`src/rtl/mem_bus_ctrl.sv`:
```
// mem_bus_ctrl
//   Memory bus controller between the CPU control FSM and the memory system.
//   A request (mem_cmd/mem_addr/mem_wdata) is sampled once, in IDLE, and is
//   steered to a synchronous single-port RAM or to memory-mapped I/O
//   (LED output register, switch inputs). Completion is signalled by a
//   one-cycle mem_ready strobe; mem_err accompanies it for unmapped or
//   illegal accesses.
//
// Ports
//   clk        in   clock, all state changes on the rising edge
//   reset      in   synchronous active-high reset
//   mem_cmd    in   2'b00 none, 2'b10 read, 2'b01 write, 2'b11 illegal
//   mem_addr   in   request address
//   mem_wdata  in   request write data
//   mem_rdata  out  registered read data, held until the next completed read
//   mem_ready  out  one-cycle completion strobe
//   mem_err    out  one-cycle error strobe, coincident with mem_ready
//   ram_addr   out  registered RAM word address
//   ram_din    out  registered RAM write data
//   ram_we     out  registered RAM write enable
//   ram_dout   in   RAM read data, valid RAM_LAT edges after ram_addr settles
//   sw_in      in   switch inputs
//   led_out    out  LED register

module mem_bus_ctrl #(
  parameter int                ADDR_W   = 9,
  parameter int                DATA_W   = 16,
  parameter int                RAM_LAT  = 1,
  parameter logic [ADDR_W-1:0] LED_ADDR = 9'h100,
  parameter logic [ADDR_W-1:0] SW_ADDR  = 9'h140
) (
  input  logic              clk,
  input  logic              reset,
  input  logic [1:0]        mem_cmd,
  input  logic [ADDR_W-1:0] mem_addr,
  input  logic [DATA_W-1:0] mem_wdata,
  output logic [DATA_W-1:0] mem_rdata,
  output logic              mem_ready,
  output logic              mem_err,
  output logic [ADDR_W-2:0] ram_addr,
  output logic [DATA_W-1:0] ram_din,
  output logic              ram_we,
  input  logic [DATA_W-1:0] ram_dout,
  input  logic [7:0]        sw_in,
  output logic [7:0]        led_out
);

  localparam logic [1:0] CMD_NONE = 2'b00;
  localparam logic [1:0] CMD_RD   = 2'b10;
  localparam logic [1:0] CMD_WR   = 2'b01;
  localparam logic [1:0] CMD_ILL  = 2'b11;

  // RAM_LAT is limited to 1..7, so three bits always hold the wait count.
  localparam int CNT_W = 3;

  typedef enum logic [1:0] {
    IDLE    = 2'd0,
    RD_WAIT = 2'd1,
    WR      = 2'd2,
    DONE    = 2'd3
  } state_t;

  state_t            state_reg;
  state_t            state_next;
  logic [CNT_W-1:0]  cnt_reg;
  logic              err_reg;
  logic [DATA_W-1:0] rdata_reg;
  logic [ADDR_W-2:0] ram_addr_reg;
  logic [DATA_W-1:0] ram_din_reg;
  logic              ram_we_reg;
  logic [7:0]        led_reg;

  // Address decode: the lower half of the address space is RAM, two single
  // words in the upper half are I/O, everything else is unmapped.
  logic is_ram;
  logic is_led;
  logic is_sw;

  assign is_ram = ~mem_addr[ADDR_W-1];
  assign is_led = (mem_addr == LED_ADDR);
  assign is_sw  = (mem_addr == SW_ADDR);

  // ---------------------------------------------------------------------
  // State register
  // ---------------------------------------------------------------------
  always_ff @(posedge clk) begin
    if (reset) begin
      state_reg <= IDLE;
    end else begin
      state_reg <= state_next;
    end
  end

  // ---------------------------------------------------------------------
  // Next-state logic
  // ---------------------------------------------------------------------
  always_comb begin
    state_next = state_reg;
    case (state_reg)
      IDLE: begin
        if (mem_cmd != CMD_NONE) begin
          if (mem_cmd == CMD_RD && is_ram) begin
            state_next = RD_WAIT;
          end else if (mem_cmd == CMD_WR && is_ram) begin
            state_next = WR;
          end else begin
            // I/O, unmapped and illegal accesses all finish immediately.
            state_next = DONE;
          end
        end
      end
      RD_WAIT: begin
        if (cnt_reg == '0) begin
          state_next = DONE;
        end
      end
      WR:      state_next = DONE;
      // DONE never accepts a request, which keeps mem_ready from being
      // high on two consecutive cycles.
      DONE:    state_next = IDLE;
      default: state_next = IDLE;
    endcase
  end

  // ---------------------------------------------------------------------
  // FSM outputs
  // ---------------------------------------------------------------------
  always_comb begin
    mem_ready = 1'b0;
    mem_err   = 1'b0;
    if (state_reg == DONE) begin
      mem_ready = 1'b1;
      mem_err   = err_reg;
    end
  end

  // ---------------------------------------------------------------------
  // Datapath registers: request capture, wait counter, read data, I/O
  // ---------------------------------------------------------------------
  always_ff @(posedge clk) begin
    if (reset) begin
      cnt_reg      <= '0;
      err_reg      <= 1'b0;
      rdata_reg    <= '0;
      ram_addr_reg <= '0;
      ram_din_reg  <= '0;
      ram_we_reg   <= 1'b0;
      led_reg      <= '0;
    end else begin
      case (state_reg)
        IDLE: begin
          case (mem_cmd)
            CMD_RD: begin
              if (is_ram) begin
                ram_addr_reg <= mem_addr[ADDR_W-2:0];
                cnt_reg      <= CNT_W'(RAM_LAT);
              end else if (is_led || is_sw) begin
                // Every I/O read returns the switches, zero-extended.
                rdata_reg <= DATA_W'(sw_in);
              end else begin
                rdata_reg <= '0;
                err_reg   <= 1'b1;
              end
            end
            CMD_WR: begin
              if (is_ram) begin
                ram_addr_reg <= mem_addr[ADDR_W-2:0];
                ram_din_reg  <= mem_wdata;
                ram_we_reg   <= 1'b1;
              end else if (is_led) begin
                led_reg <= mem_wdata[7:0];
              end else if (!is_sw) begin
                // Writes to the switch address are silently dropped;
                // anything else outside RAM/I/O is an error.
                err_reg <= 1'b1;
              end
            end
            CMD_ILL: begin
              err_reg <= 1'b1;
            end
            default: begin
            end
          endcase
        end
        RD_WAIT: begin
          // ram_addr_reg is untouched here, so the RAM sees a stable
          // address for the whole wait.
          if (cnt_reg != '0) begin
            cnt_reg <= cnt_reg - 1'b1;
          end else begin
            rdata_reg <= ram_dout;
          end
        end
        WR: begin
          ram_we_reg <= 1'b0;
        end
        DONE: begin
          err_reg <= 1'b0;
        end
        default: begin
        end
      endcase
    end
  end

  assign mem_rdata = rdata_reg;
  assign ram_addr  = ram_addr_reg;
  assign ram_din   = ram_din_reg;
  assign ram_we    = ram_we_reg;
  assign led_out   = led_reg;

endmodule

```
`config.mk`:
```
export PLATFORM = ihp-sg13g2
export DESIGN_NAME = mem_bus_ctrl
export DESIGN_NICKNAME = d
export VERILOG_FILES = /design/src/rtl/mem_bus_ctrl.sv
export SDC_FILE = /design/constraint.sdc
export NUM_CORES = 1
export LEC_CHECK = 0
export BUFFER_PORTS_ARGS = -buffer_cell sg13g2_buf_2
export CORE_MARGIN = 18
export CORE_UTILIZATION = 40
export CTS_BUF_LIST = sg13g2_buf_4
export CTS_CLUSTER_SIZE = 6
export DETAILED_ROUTE_END_ITERATION = 10
export PLACE_DENSITY = 0.67
export SLEW_MARGIN = 20
export SYNTH_ARGS = -nofsm -noshare
export SYNTH_HDL_FRONTEND = slang
export SYNTH_SLANG_ARGS = --single-unit
```
`constraint.sdc`:
```
create_clock -name clk -period 1.76 [get_ports clk]
set_input_delay 0 -clock clk [delete_from_list [all_inputs] [get_ports clk]]
set_output_delay 0 -clock clk [all_outputs]
set_load 0.05 [all_outputs]
```
==> Yosys cells after proc, flatten, opt, wreduce, memory -nomap -nowiden <==
Cells that the tools add are included.
Widths: inputs -> output; s select.
{ "op_classes": {"n_reduce_logical": 19, "eq_ne": 22, "addsub": 1, "n_mux": 26, "bitwise_logic": 1} }
{ "op_table": {"columns": ["op", "count"], "rows": [
  ["$mux 16", 3],
  ["$pmux 16 s2", 1],
  ["$eq 9x9->1 const B", 2],
  ["$ne 2x2->1 const B", 8],
  ["$ne 3x3->1 const B", 5],
  ["$reduce_and 4->1", 3],
  ["$mux 1", 10],
  ["$mux 3", 3],
  ["$reduce_and 3->1", 3],
  ["$eq 2x2->1 const B", 4],
  ["$mux 8", 1],
  ["$pmux 2 s4", 1],
  ["$reduce_bool 2->1", 4],
  ["$reduce_and 7->1", 1],
  ["$mux 2", 3],
  ["$pmux 3 s2", 1],
  ["$eq 2x1->1 const B", 2],
  ["$ne 4x4->1 const B", 1],
  ["$pmux 1 s2", 2],
  ["$logic_not 3->1", 1],
  ["$pmux 1 s3", 1],
  ["$reduce_bool 3->1", 1],
  ["$sub 3x1->3 const B", 1],
  ["$logic_and 1x1->1", 2],
  ["5 further kinds", 5]
]} }
{ "word_totals": {"word_cells": 77, "input_bits": 53, "reg_bits": 55, "output_inout_bits": 51} }

==> Logic depth before layout (Yosys ltp) <==
Gate-level depths: netlist of the first run.
{ "depth": {"ltp_word": 6, "depth_mapped": 6, "mapped_depth_nobuf": 4} }

==> Worst setup path before layout of the first run <==
Ideal clock, no wire load.
{ "synth_path": {"path_type": "register to register", "from": "register cnt_reg[1]", "to": "register rdata_reg[5] (netlist: mem_rdata[5])", "arrival_time_ps": 892, "stages_incl_launch_ff": 6, "synth_period_minus_slack_ps": 1022, "setup_time_ps": 130, "path_buffers": 1, "required_time_ps": 1630, "slack_ps": 738, "cell_sequence": "dfrbpq_1 nor4_1 buf_2 nand2_1 o21ai_1 a22oi_1"} }
{ "synth_between": {"elab_chain_len": 3} }
{ "synth_lines": {"columns": ["element", "line", "text"], "rows": [
  ["start, declared", "65", "logic [CNT_W-1:0] cnt_reg;"],
  ["start signal, assigned", "156", "cnt_reg <= CNT_W'(RAM_LAT);"],
  ["start signal, assigned", "189", "cnt_reg <= cnt_reg - 1'b1;"],
  ["$reduce_bool 3->1", "188", "if (cnt_reg != '0) begin"],
  ["$ne 2x2->1 (no line)", null, null],
  ["$reduce_and 4->1 (no line)", null, null],
  ["end signal, assigned", "159", "rdata_reg <= DATA_W'(sw_in);"],
  ["end signal, assigned", "191", "rdata_reg <= ram_dout;"],
  ["end, declared", "67", "logic [DATA_W-1:0] rdata_reg;"]
]} }
Every way passes these cells.
A chain may end at the register's enable or synchronous reset.

==> Worst setup path after layout of the first run <==
{ "layout_path": {"from": "register cnt_reg[1]", "to": "register rdata_reg[4] (netlist: mem_rdata[4])"} }
The elaborated chain is that of the path after synthesis.

==> results.md, run 1 <==
- Final critical-path share of the clock period: 80.7%
- Area grow syn2layout: 43.1%
- Sequential share of power: 68.1%
- Root Buffer: buf_4
- Number of port buffers: 103
- Ports: 104
- Post-synthesis mux area share: 6.10%
- Vias per inst: 5.20
- Syn. warnings: 1
- Worst Clk Skew: 0.00267 ns
- Slew Limit Fails: 0
- Status: finished clean
- Tapcell count: 0
- CP Max Fanout: 8
- Pin count of the biggest net entering global routing: 9
- Setup TNS: 0 ns
- Yosys cell types: 26
- Num CTS Buffers: 9
- CP Capture Type: flip-flop
- CP Class: flip-flop to flip-flop
- Placed cells: 433
- CP max stage cell: nor4_1
- GRT overflow: 0
- Crit path DAT: 1.51 ns
- Worst-path clk slew: 0.05 ns
- Unrepaired setup endpoints after global routing: false
- Setup crit start kind: flip-flop
- Post-synthesis simple-gate area fraction: 22.3%
- Pins over their fanout limit: 0
- Largest family of logic cells by synthesized area: simple AND/OR/NAND/NOR gates
- Number of setup violations in the final report: 0
- Worst-path cell chain: nor4_1 > nand2_1 > o21ai_1 > a22oi_1
- Row count: 28
- Post-synthesis xor/xnor area fraction: 0%
- Post-Syn Area: 4790 µm²
- Clock Sinks: 55
- CP Data Required Time: 1.85 ns
- Core area: 11500 µm²
- CP peak stage delay: 0.37 ns
- Sw Pwr: 0.512 mW
- Seq/Total Area, Yosys: 56.3%
- Antenna violations before repair: 0
- Starting Density: 41.5%
- Area fraction in compound gates after synthesis: 11.3%
- Int Pwr: 2.12 mW
- Vias in the first global route: 2505
- Routed wire length: 11400 µm
- Switching Fraction: 19.5%
- GRT Total Usage: 7.21%
- Antenna cells: 0
- Nets: 534
- Hold Crit Class: input pin to flip-flop
- Peak supply drop: 10600 µV
- Post-DRT Antenna Nets: 0
- Skew-Pair Late Insertion Delay: 0.23 ns
- CTS H-tree lvls: 3
- Post-synthesis cell count: 273
- Synthesized area per cell: 17.5 µm²
- Cell area power density: 384 nW/µm²
- CTS tree: done
- Final HPWL DP: 8750 µm
- Bufs on Longest Clock Path: 2
- Hold Violations, Final: 0
- Finished Layout Cells: 480
- GP Congestion: 0.544
- Seq cells post-synth: 55
- Chip width: 145 µm
- Main synth FF type: dfrbpq_1
- Part of the power in the clock network: 16.9%
- Highest Clock Rate: 0.704 GHz
- Minimum clock period: 1.42 ns
- First-pass GRT wire length: 17100 µm
- Leak Pwr: 328 nW
- DRC viols: 0
- Combinational cell fraction of total power: 15.1%
- Share of layout cells above drive strength 1: 24.2%
- Die area: 21100 µm²
- Die height: 145 µm
- Vias: 2494
- Slew at the pin closest to its max-slew limit: 0.557 ns
- 1st-pass router iterations: 4
- Worst slew margin: 77.8%
- DR iter-0 viols: 146
- Max cap viols: 0
- Wirelength per Cell: 23.7 µm
## timing repair
action / 4_1_cts / 5_1_grt
hold buffers: 36 / 1
resized for setup: 0 / 0
endpoints found under the hold margin: 33 / 1
setup buffers: 0 / 0
## worst max-delay path: cells and delay by family, from the launching register on
family             cells  cell delay [ns]
AOI/OAI and AO/OA      2             0.31
and+or+nand+nor        2             0.74
DFF                    1             0.23
## per-stage QoR
step | hold slack [ns] | cell area [µm²] | util [%] | setup WS, ns | power (mW)
4_1_cts | 0.00133 | 6830 | 59.3 | 0.336 | 2.64
3_5_place_dp | 0.176 | 6110 | 53.0 | 0.361 | 2.16
3_3_place_gp | 0.171 | 6110 | 53.0 | 0.513 | 2.15
5_1_grt | 0.00500 | 6850 | 59.4 | 0.169 | 2.73
6_report | 0.0104 | 6850 | 59.4 | 0.340 | 2.63
2_1_floorplan | 0.106 | 5180 | - | 0.738 | 2.03
## cells by family after synthesis
kind of cell,Yosys count
mux,16
other cells,1
buf+inv,23
flops,55
compound gates,56
simple gates,122
## area by class of cell
cell class | count | area [µm²]
Multi-Input combinational cell | 194 | 1900
Clock buffer | 9 | 131
Fill cell | 642 | 4680
Clock inverter | 1 | 5.44
Sequential cell | 55 | 2690
Timing Repair Buffer | 161 | 1690
Tie cell | 55 | 399
Inverter | 5 | 27.2
## power groups by stage
stage	Sequential, mW	Combinational (mW)	Clock [mW]
2_1_floorplan	1.89	0.143	0
3_3_place_gp	1.81	0.339	0
3_5_place_dp	1.81	0.344	0
4_1_cts	1.79	0.392	0.462
5_1_grt	1.79	0.427	0.509
6_report	1.79	0.396	0.444
## layer usage
| metal | part of all wire, % | wire length (µm) | GRT usage, % | vias up |
|---|---|---|---|---|
| Metal5 | 0 | 0 | 0 | - |
| Metal4 | 2.1 | 238 | 0 | 0 |
| Metal3 | 41 | 4640 | 10.4 | 43 |
| Metal2 | 57 | 6500 | 19.6 | 1115 |
| Metal1 | - | - | - | 1336 |
## cells in the mapped netlist (2+ instances only)
master	instances	area, µm²
nor4_2	2	43.5
nor3_1	5	45.4
or2_1	2	18.1
nor2b_1	27	245
a21oi_1	29	263
mux2_1	15	272
dfrbpq_1	55	2690
o21ai_1	14	127
and2_1	6	54.4
inv_1	5	27.2
nor2_1	2	14.5
nand2_1	53	385
buf_4	3	43.5
nor4_1	2	21.8
buf_2	2	18.1
nand4_1	8	87.1
a22oi_1	10	108
buf_1	13	94.3
nand2b_1	11	99.8
a221oi_1	3	43.5
## cells in the final DEF (no fill, tap or decap)
| cell type | instances |
|---|---|
| buf_2 | 103 |
| dfrbpq_1 | 55 |
| tiehi | 55 |
| nand2_1 | 53 |
| dlygate4sd3_1 | 37 |
| a21oi_1 | 29 |
| nor2b_1 | 27 |
| buf_1 | 21 |
| mux2_1 | 15 |
| o21ai_1 | 14 |
| nand2b_1 | 11 |
| a22oi_1 | 10 |
| buf_4 | 9 |
| nand4_1 | 8 |
| and2_1 | 6 |
| inv_1 | 6 |
| nor3_1 | 5 |
| a221oi_1 | 3 |
| nor4_1 | 2 |
| nor4_2 | 2 |
| or2_1 | 2 |
| nor2_1 | 2 |
| mux2_2 | 1 |
| nor3_2 | 1 |
| and4_1 | 1 |
| nand3_1 | 1 |
| nand3b_1 | 1 |
## worst paths after layout
kind                                     from  depth (start not counted)  slack (ns)       endpoint
worst max-delay path               cnt_reg[1]                          4        0.34   mem_rdata[4]
worst min register to register  mem_rdata[11]                          2        0.29  mem_rdata[11]
worst max register to register     cnt_reg[1]                          4        0.34   mem_rdata[4]
worst min-delay path              mem_addr[8]                          3        0.01   state_reg[1]
Power figures use the tool's default switching activity.
==> inputs of run 2 (changes only) <==
- clock period: 1.76 -> 1.4 ns (I/O delays scaled with it)
==> run 2 against run 1 <==
  * Combinational power is 26% higher
  * Wire length is 2.7% lower
  * Core utilization hardly changed
  * First-iteration DRC count is 21% lower
  * Worst setup slack worse by 0.16 ns
  * Critical path type unchanged
  * Via count is 2.1% lower
  * Clock power is 27% higher
  * Fmax is 17% higher
  * Clock-buffer cell count stayed put
==> results.md, run 2 (synthesis gave the netlist of run 1 again) <==
- Commonest non-fill, non-tap cell in the layout: buf_2
- Share of layout cells above drive strength 1: 25.4%
- Hold Violations, Final: 0
- CP Data Required Time: 1.50 ns
- CP Class: flip-flop to flip-flop
- Final critical-path share of the clock period: 87.0%
- Post-DRT Antenna Nets: 0
- Fill cell count: 637
- Setup TNS: 0 ns
- GRT overflow: 0
- Slew Limit Fails: 0
- Commonest cells after routing, fill and taps aside: buf_2, dfrbpq_1, tiehi, nand2_1, dlygate4sd3_1
- CP peak stage delay: 0.35 ns
- CP max stage cell: nor4_1
- Tapcell count: 0
- Wirelength per Cell: 23.1 µm
- Number of port buffers: 103
- Antenna cells: 0
- Number of setup violations in the final report: 0
- Minimum clock period: 1.22 ns
- Hold Crit Class: input pin to flip-flop
- Area grow syn2layout: 43.2%
- 1st-pass router iterations: 4
- Worst Clk Skew: 0.00737 ns
- Ports: 104
- Clock Sinks: 55
- GP Congestion: 0.540
- Unrepaired setup endpoints after global routing: false
- # Post-CTS Setup Buffers: 0
- DR iter-0 viols: 115
- GRT Total Usage: 7.12%
- Worst-path cell chain: nor4_1 > buf_1 > nand4_1 > a21oi_1
- DRC viols: 0
- CTS H-tree lvls: 3
- First-pass GRT wire length: 16900 µm
- Vias per inst: 5.09
- Final HPWL DP: 8700 µm
- Antenna violations before repair: 0
- Pins over their fanout limit: 0
- CP Max Fanout: 8
- Bufs on Longest Clock Path: 2
- Row count: 28
- Vias in the first global route: 2600
- Starting Density: 41.5%
- Chip width: 145 µm
- Leak Pwr: 330 nW
- Highest Clock Rate: 0.821 GHz
- Cell area power density: 483 nW/µm²
- Die height: 145 µm
- Setup crit start kind: flip-flop
- Slew at the pin closest to its max-slew limit: 0.372 ns
- CTS tree: done
- Die area: 21100 µm²
- Root Buffer: buf_4
- Vias: 2442
- Max cap viols: 0
- Nets: 534
- Placed cells: 434
- Num CTS Buffers: 9
- Worst-path clk slew: 0.05 ns
- Status: finished clean
- Crit path DAT: 1.32 ns
- Routed wire length: 11100 µm
- CP Capture Type: flip-flop
- Worst slew margin: 85.2%
- Peak supply drop: 3580 µV
- Core area: 11500 µm²
- Skew-Pair Late Insertion Delay: 0.23 ns
- Pin count of the biggest net entering global routing: 9
- Finished Layout Cells: 480
run 2: cell types whose count changed in the layout (fill, tap and decap cells not counted):
cell | before | now
buf_1 | 21 | 17
nand2_2 | 0 | 1
dlygate4sd3_1 | 37 | 36
buf_2 | 103 | 108
nand2_1 | 53 | 52
run 2: worst paths after layout:
kind | from | slack [ns] | endpoint | cells past startpoint
min reg2reg | ram_din[11] | 0.30 | ram_din[11] | 2
min | ram_dout[3] | 0.02 | mem_rdata[3] | 3
max reg2reg | cnt_reg[1] | 0.18 | mem_rdata[13] | 4
max | cnt_reg[1] | 0.18 | mem_rdata[13] | 4
run 2: area by class of cell:
class                      count  area, µm²  share of cell area [%]
clock buffer                   9        131                    1.91
timing repair buffer         161       1690                    24.7
sequential                    55       2690                    39.3
clock inverter                 1       5.44                  0.0794
inverter                       5       27.2                   0.397
multi-input combinational    194       1910                    27.8
tie                           55        399                    5.82
run 2: layer usage:
layer,global-route usage [%],vias up,part of all wire [%],wire (µm)
Metal1,-,1341,-,-
Metal2,19.0,1076,57,6300
Metal3,10.5,25,42,4650
Metal4,0.0654,0,1.1,123
Metal5,0,-,0,0
run 2: repair_timing:
action / in CTS / in global routing
endpoints found under the setup margin: 0 / 1
gates resized for setup: 0 / 1
hold endpoints to repair: 33 / 0
hold buffers: 36 / 0
run 2: through the flow:
step	hold WS (ns)	cell area, µm²	power, mW	worst slack [ns]	utilization, %
6_report	0.0152	6850	3.31	0.182	59.4
5_1_grt	0.00622	6850	3.43	0.0836	59.4
4_1_cts	0.00299	6850	3.33	0.157	59.4
3_5_place_dp	0.177	6130	2.71	0.175	53.1
3_3_place_gp	0.171	6130	2.70	0.211	53.1
2_1_floorplan	0.106	5180	2.55	0.378	-
run 2: critical path: cells and delay by family, from the launching register on:
kind | cells | cell delay (ns)
AOI/OAI and AO/OA | 1 | 0.11
buffers and inverters | 1 | 0.25
and+or+nand+nor | 2 | 0.50
DFF | 1 | 0.23
run 2: report_power, final:
part | internal (mW) | switching (mW) | total (mW)
clock network | 0.239 | 0.322 | 0.562
logic | 0.208 | 0.290 | 0.497
registers | 2.22 | 0.0313 | 2.25
total | 2.66 | 0.643 | 3.31
==> inputs of run 3 (changes only) <==
- BUFFER_PORTS_ARGS: -buffer_cell sg13g2_buf_2 -> -buffer_cell sg13g2_buf_1
==> run 3 against run 2 <==
  * Flip-flop and latch count stayed put
  * Clock skew is 0.0024 ns lower
  * Via count is 0.16% lower
  * Global-route usage is 0.094 points higher
  * Sequential share of layout area is 1.4 points higher
  * Worst hold slack better by 0.0053 ns
  * Highest routed layer unchanged
  * Combinational power is 7.0% lower
  * First-iteration DRC count is 8.7% lower
  * Largest power group unchanged
==> results.md, run 3 (synthesis gave the netlist of run 1 again) <==
- Worst Clk Skew: 0.00501 ns
- GR Util Metal2: 20.0%
- Commonest cells after routing, fill and taps aside: buf_1, dfrbpq_1, tiehi, nand2_1, dlygate4sd3_1
- Worst-path clk slew: 0.05 ns
- Num CTS Buffers: 9
- Starting Density: 41.5%
- Slew Limit Fails: 0
- Number of setup violations in the final report: 0
- Commonest non-fill, non-tap cell in the layout: buf_1
- Die height: 145 µm
- Final critical-path share of the clock period: 89.9%
- Max cap viols: 0
- Clock Sinks: 55
- Switching Fraction: 19.6%
- CP Capture Type: flip-flop
- CP Data Required Time: 1.51 ns
- Sw Pwr: 0.642 mW
- CP Max Fanout: 8
- DR iter-0 viols: 105
- Final core occ: 57.4%
- Status: finished clean
- Unrepaired setup endpoints after global routing: false
- DRC viols: 0
- Die area: 21100 µm²
- Pin count of the biggest net entering global routing: 9
- Hold Crit Class: input pin to flip-flop
- Peak supply drop: 8360 µV
- Skew-Pair Late Insertion Delay: 0.23 ns
- GP Congestion: 0.543
- Tapcell count: 0
- Worst slew margin: 84.2%
- Antenna cells: 0
- Combinational cell fraction of total power: 14.1%
- CP Class: flip-flop to flip-flop
- GRT overflow: 0
- Final HPWL DP: 8590 µm
- Worst hold path stage count: 3
- Core area: 11500 µm²
- Wirelength per Cell: 23.0 µm
- Hold Violations, Final: 0
- Reg2reg path depth: 4
- Cell area power density: 494 nW/µm²
- Routed wire length: 11000 µm
- Chip width: 145 µm
- Nets: 531
- Sequential share of power: 68.7%
- CTS tree: done
- GRT Metal3 Usage: 10.1%
- Crit path DAT: 1.37 ns
- Bufs on Longest Clock Path: 2
- 1st-pass router iterations: 4
- Number of port buffers: 103
- Worst reg-to-reg setup slack: 0.14 ns
- Area grow syn2layout: 38.4%
- Row count: 28
- Int Pwr: 2.63 mW
- Post-DRT Antenna Nets: 0
- Slew at the pin closest to its max-slew limit: 0.396 ns
- Ports: 104
- Gr busiest metal: Metal2
- CTS H-tree lvls: 3
- Vias: 2438
- Highest Clock Rate: 0.794 GHz
- Antenna violations before repair: 0
- Share of layout cells above drive strength 1: 3.77%
- Minimum clock period: 1.26 ns
- # Post-CTS Setup Buffers: 0
- Metal4 Resource Use GR: 0%
- First-pass GRT wire length: 17100 µm
- Part of the power in the clock network: 17.2%
- Vias per inst: 5.11
- Pins over their fanout limit: 0
- Fill cell count: 651
- Vias in the first global route: 2593
- Root Buffer: buf_4
- Setup TNS: 0 ns
- Setup crit start kind: flip-flop
- Leak Pwr: 335 nW
- GRT Total Usage: 7.22%
-- run 3: changes by cell type in the layout (fill, tap and decap cells not counted), sizes merged --
| cell | previous run | this run |
|---|---|---|
| buf | 134 | 133 |
| dlygate4sd3 | 36 | 34 |
-- run 3: power groups by stage --
stage,Sequential (mW),Clock (mW),Combinational [mW]
final,2.25,0.562,0.462
after global routing,2.25,0.640,0.502
after CTS,2.25,0.589,0.455
after detailed placement,2.28,0,0.400
after global placement,2.28,0,0.395
after floorplan,2.37,0,0.180
-- run 3: what timing repair did --
action | CTS | global route
setup endpoints to repair | 0 | 2
gates resized for setup | 0 | 1
hold buffers | 32 | 2
endpoints found under the hold margin | 32 | 2
-- run 3: stage by stage --
| stage | setup slack [ns] | hold slack (ns) | power (mW) | area [µm²] | cells |
|---|---|---|---|---|---|
| global placement | 0.221 | 0.166 | 2.67 | 5930 | 433 |
| detailed placement | 0.163 | 0.170 | 2.68 | 5930 | 433 |
| floorplan | 0.378 | 0.106 | 2.55 | 5180 | 327 |
| CTS | 0.142 | 0.000792 | 3.29 | 6590 | 475 |
| global route | 0.0575 | 0.00184 | 3.39 | 6620 | 477 |
| finish | 0.141 | 0.0205 | 3.27 | 6620 | 477 |
-- run 3: worst max-delay path, stage by stage (launching register included) --
cell,delay (ns)
dfrbpq_1,0.23
nor4_1,0.37
buf_1,0.26
nand4_1,0.16
a21oi_1,0.11
-- run 3: final cells by class --
cell class	instances	area [µm²]	area share, %
Sequential cell	55	2690	40.7
Clock buffer	9	131	1.97
Multi-Input combinational cell	194	1910	28.8
Tie cell	55	399	6.03
Timing Repair Buffer	158	1460	22.1
Inverter	5	27.2	0.411
Clock inverter	1	5.44	0.0822
-- run 3: final timing paths --
path,start,endpoint
worst max-delay path,cnt_reg[1],mem_rdata[9]
worst min-delay path,ram_dout[7],mem_rdata[7]
worst max register to register,cnt_reg[1],mem_rdata[9]
worst min register to register,mem_rdata[11],mem_rdata[11]
-- run 3: metal layers --
metal | wire length, µm | vias up
Metal5 | 0 | -
Metal2 | 6380 | 1082
Metal3 | 4530 | 25
Metal1 | - | 1331
Metal4 | 68 | 0
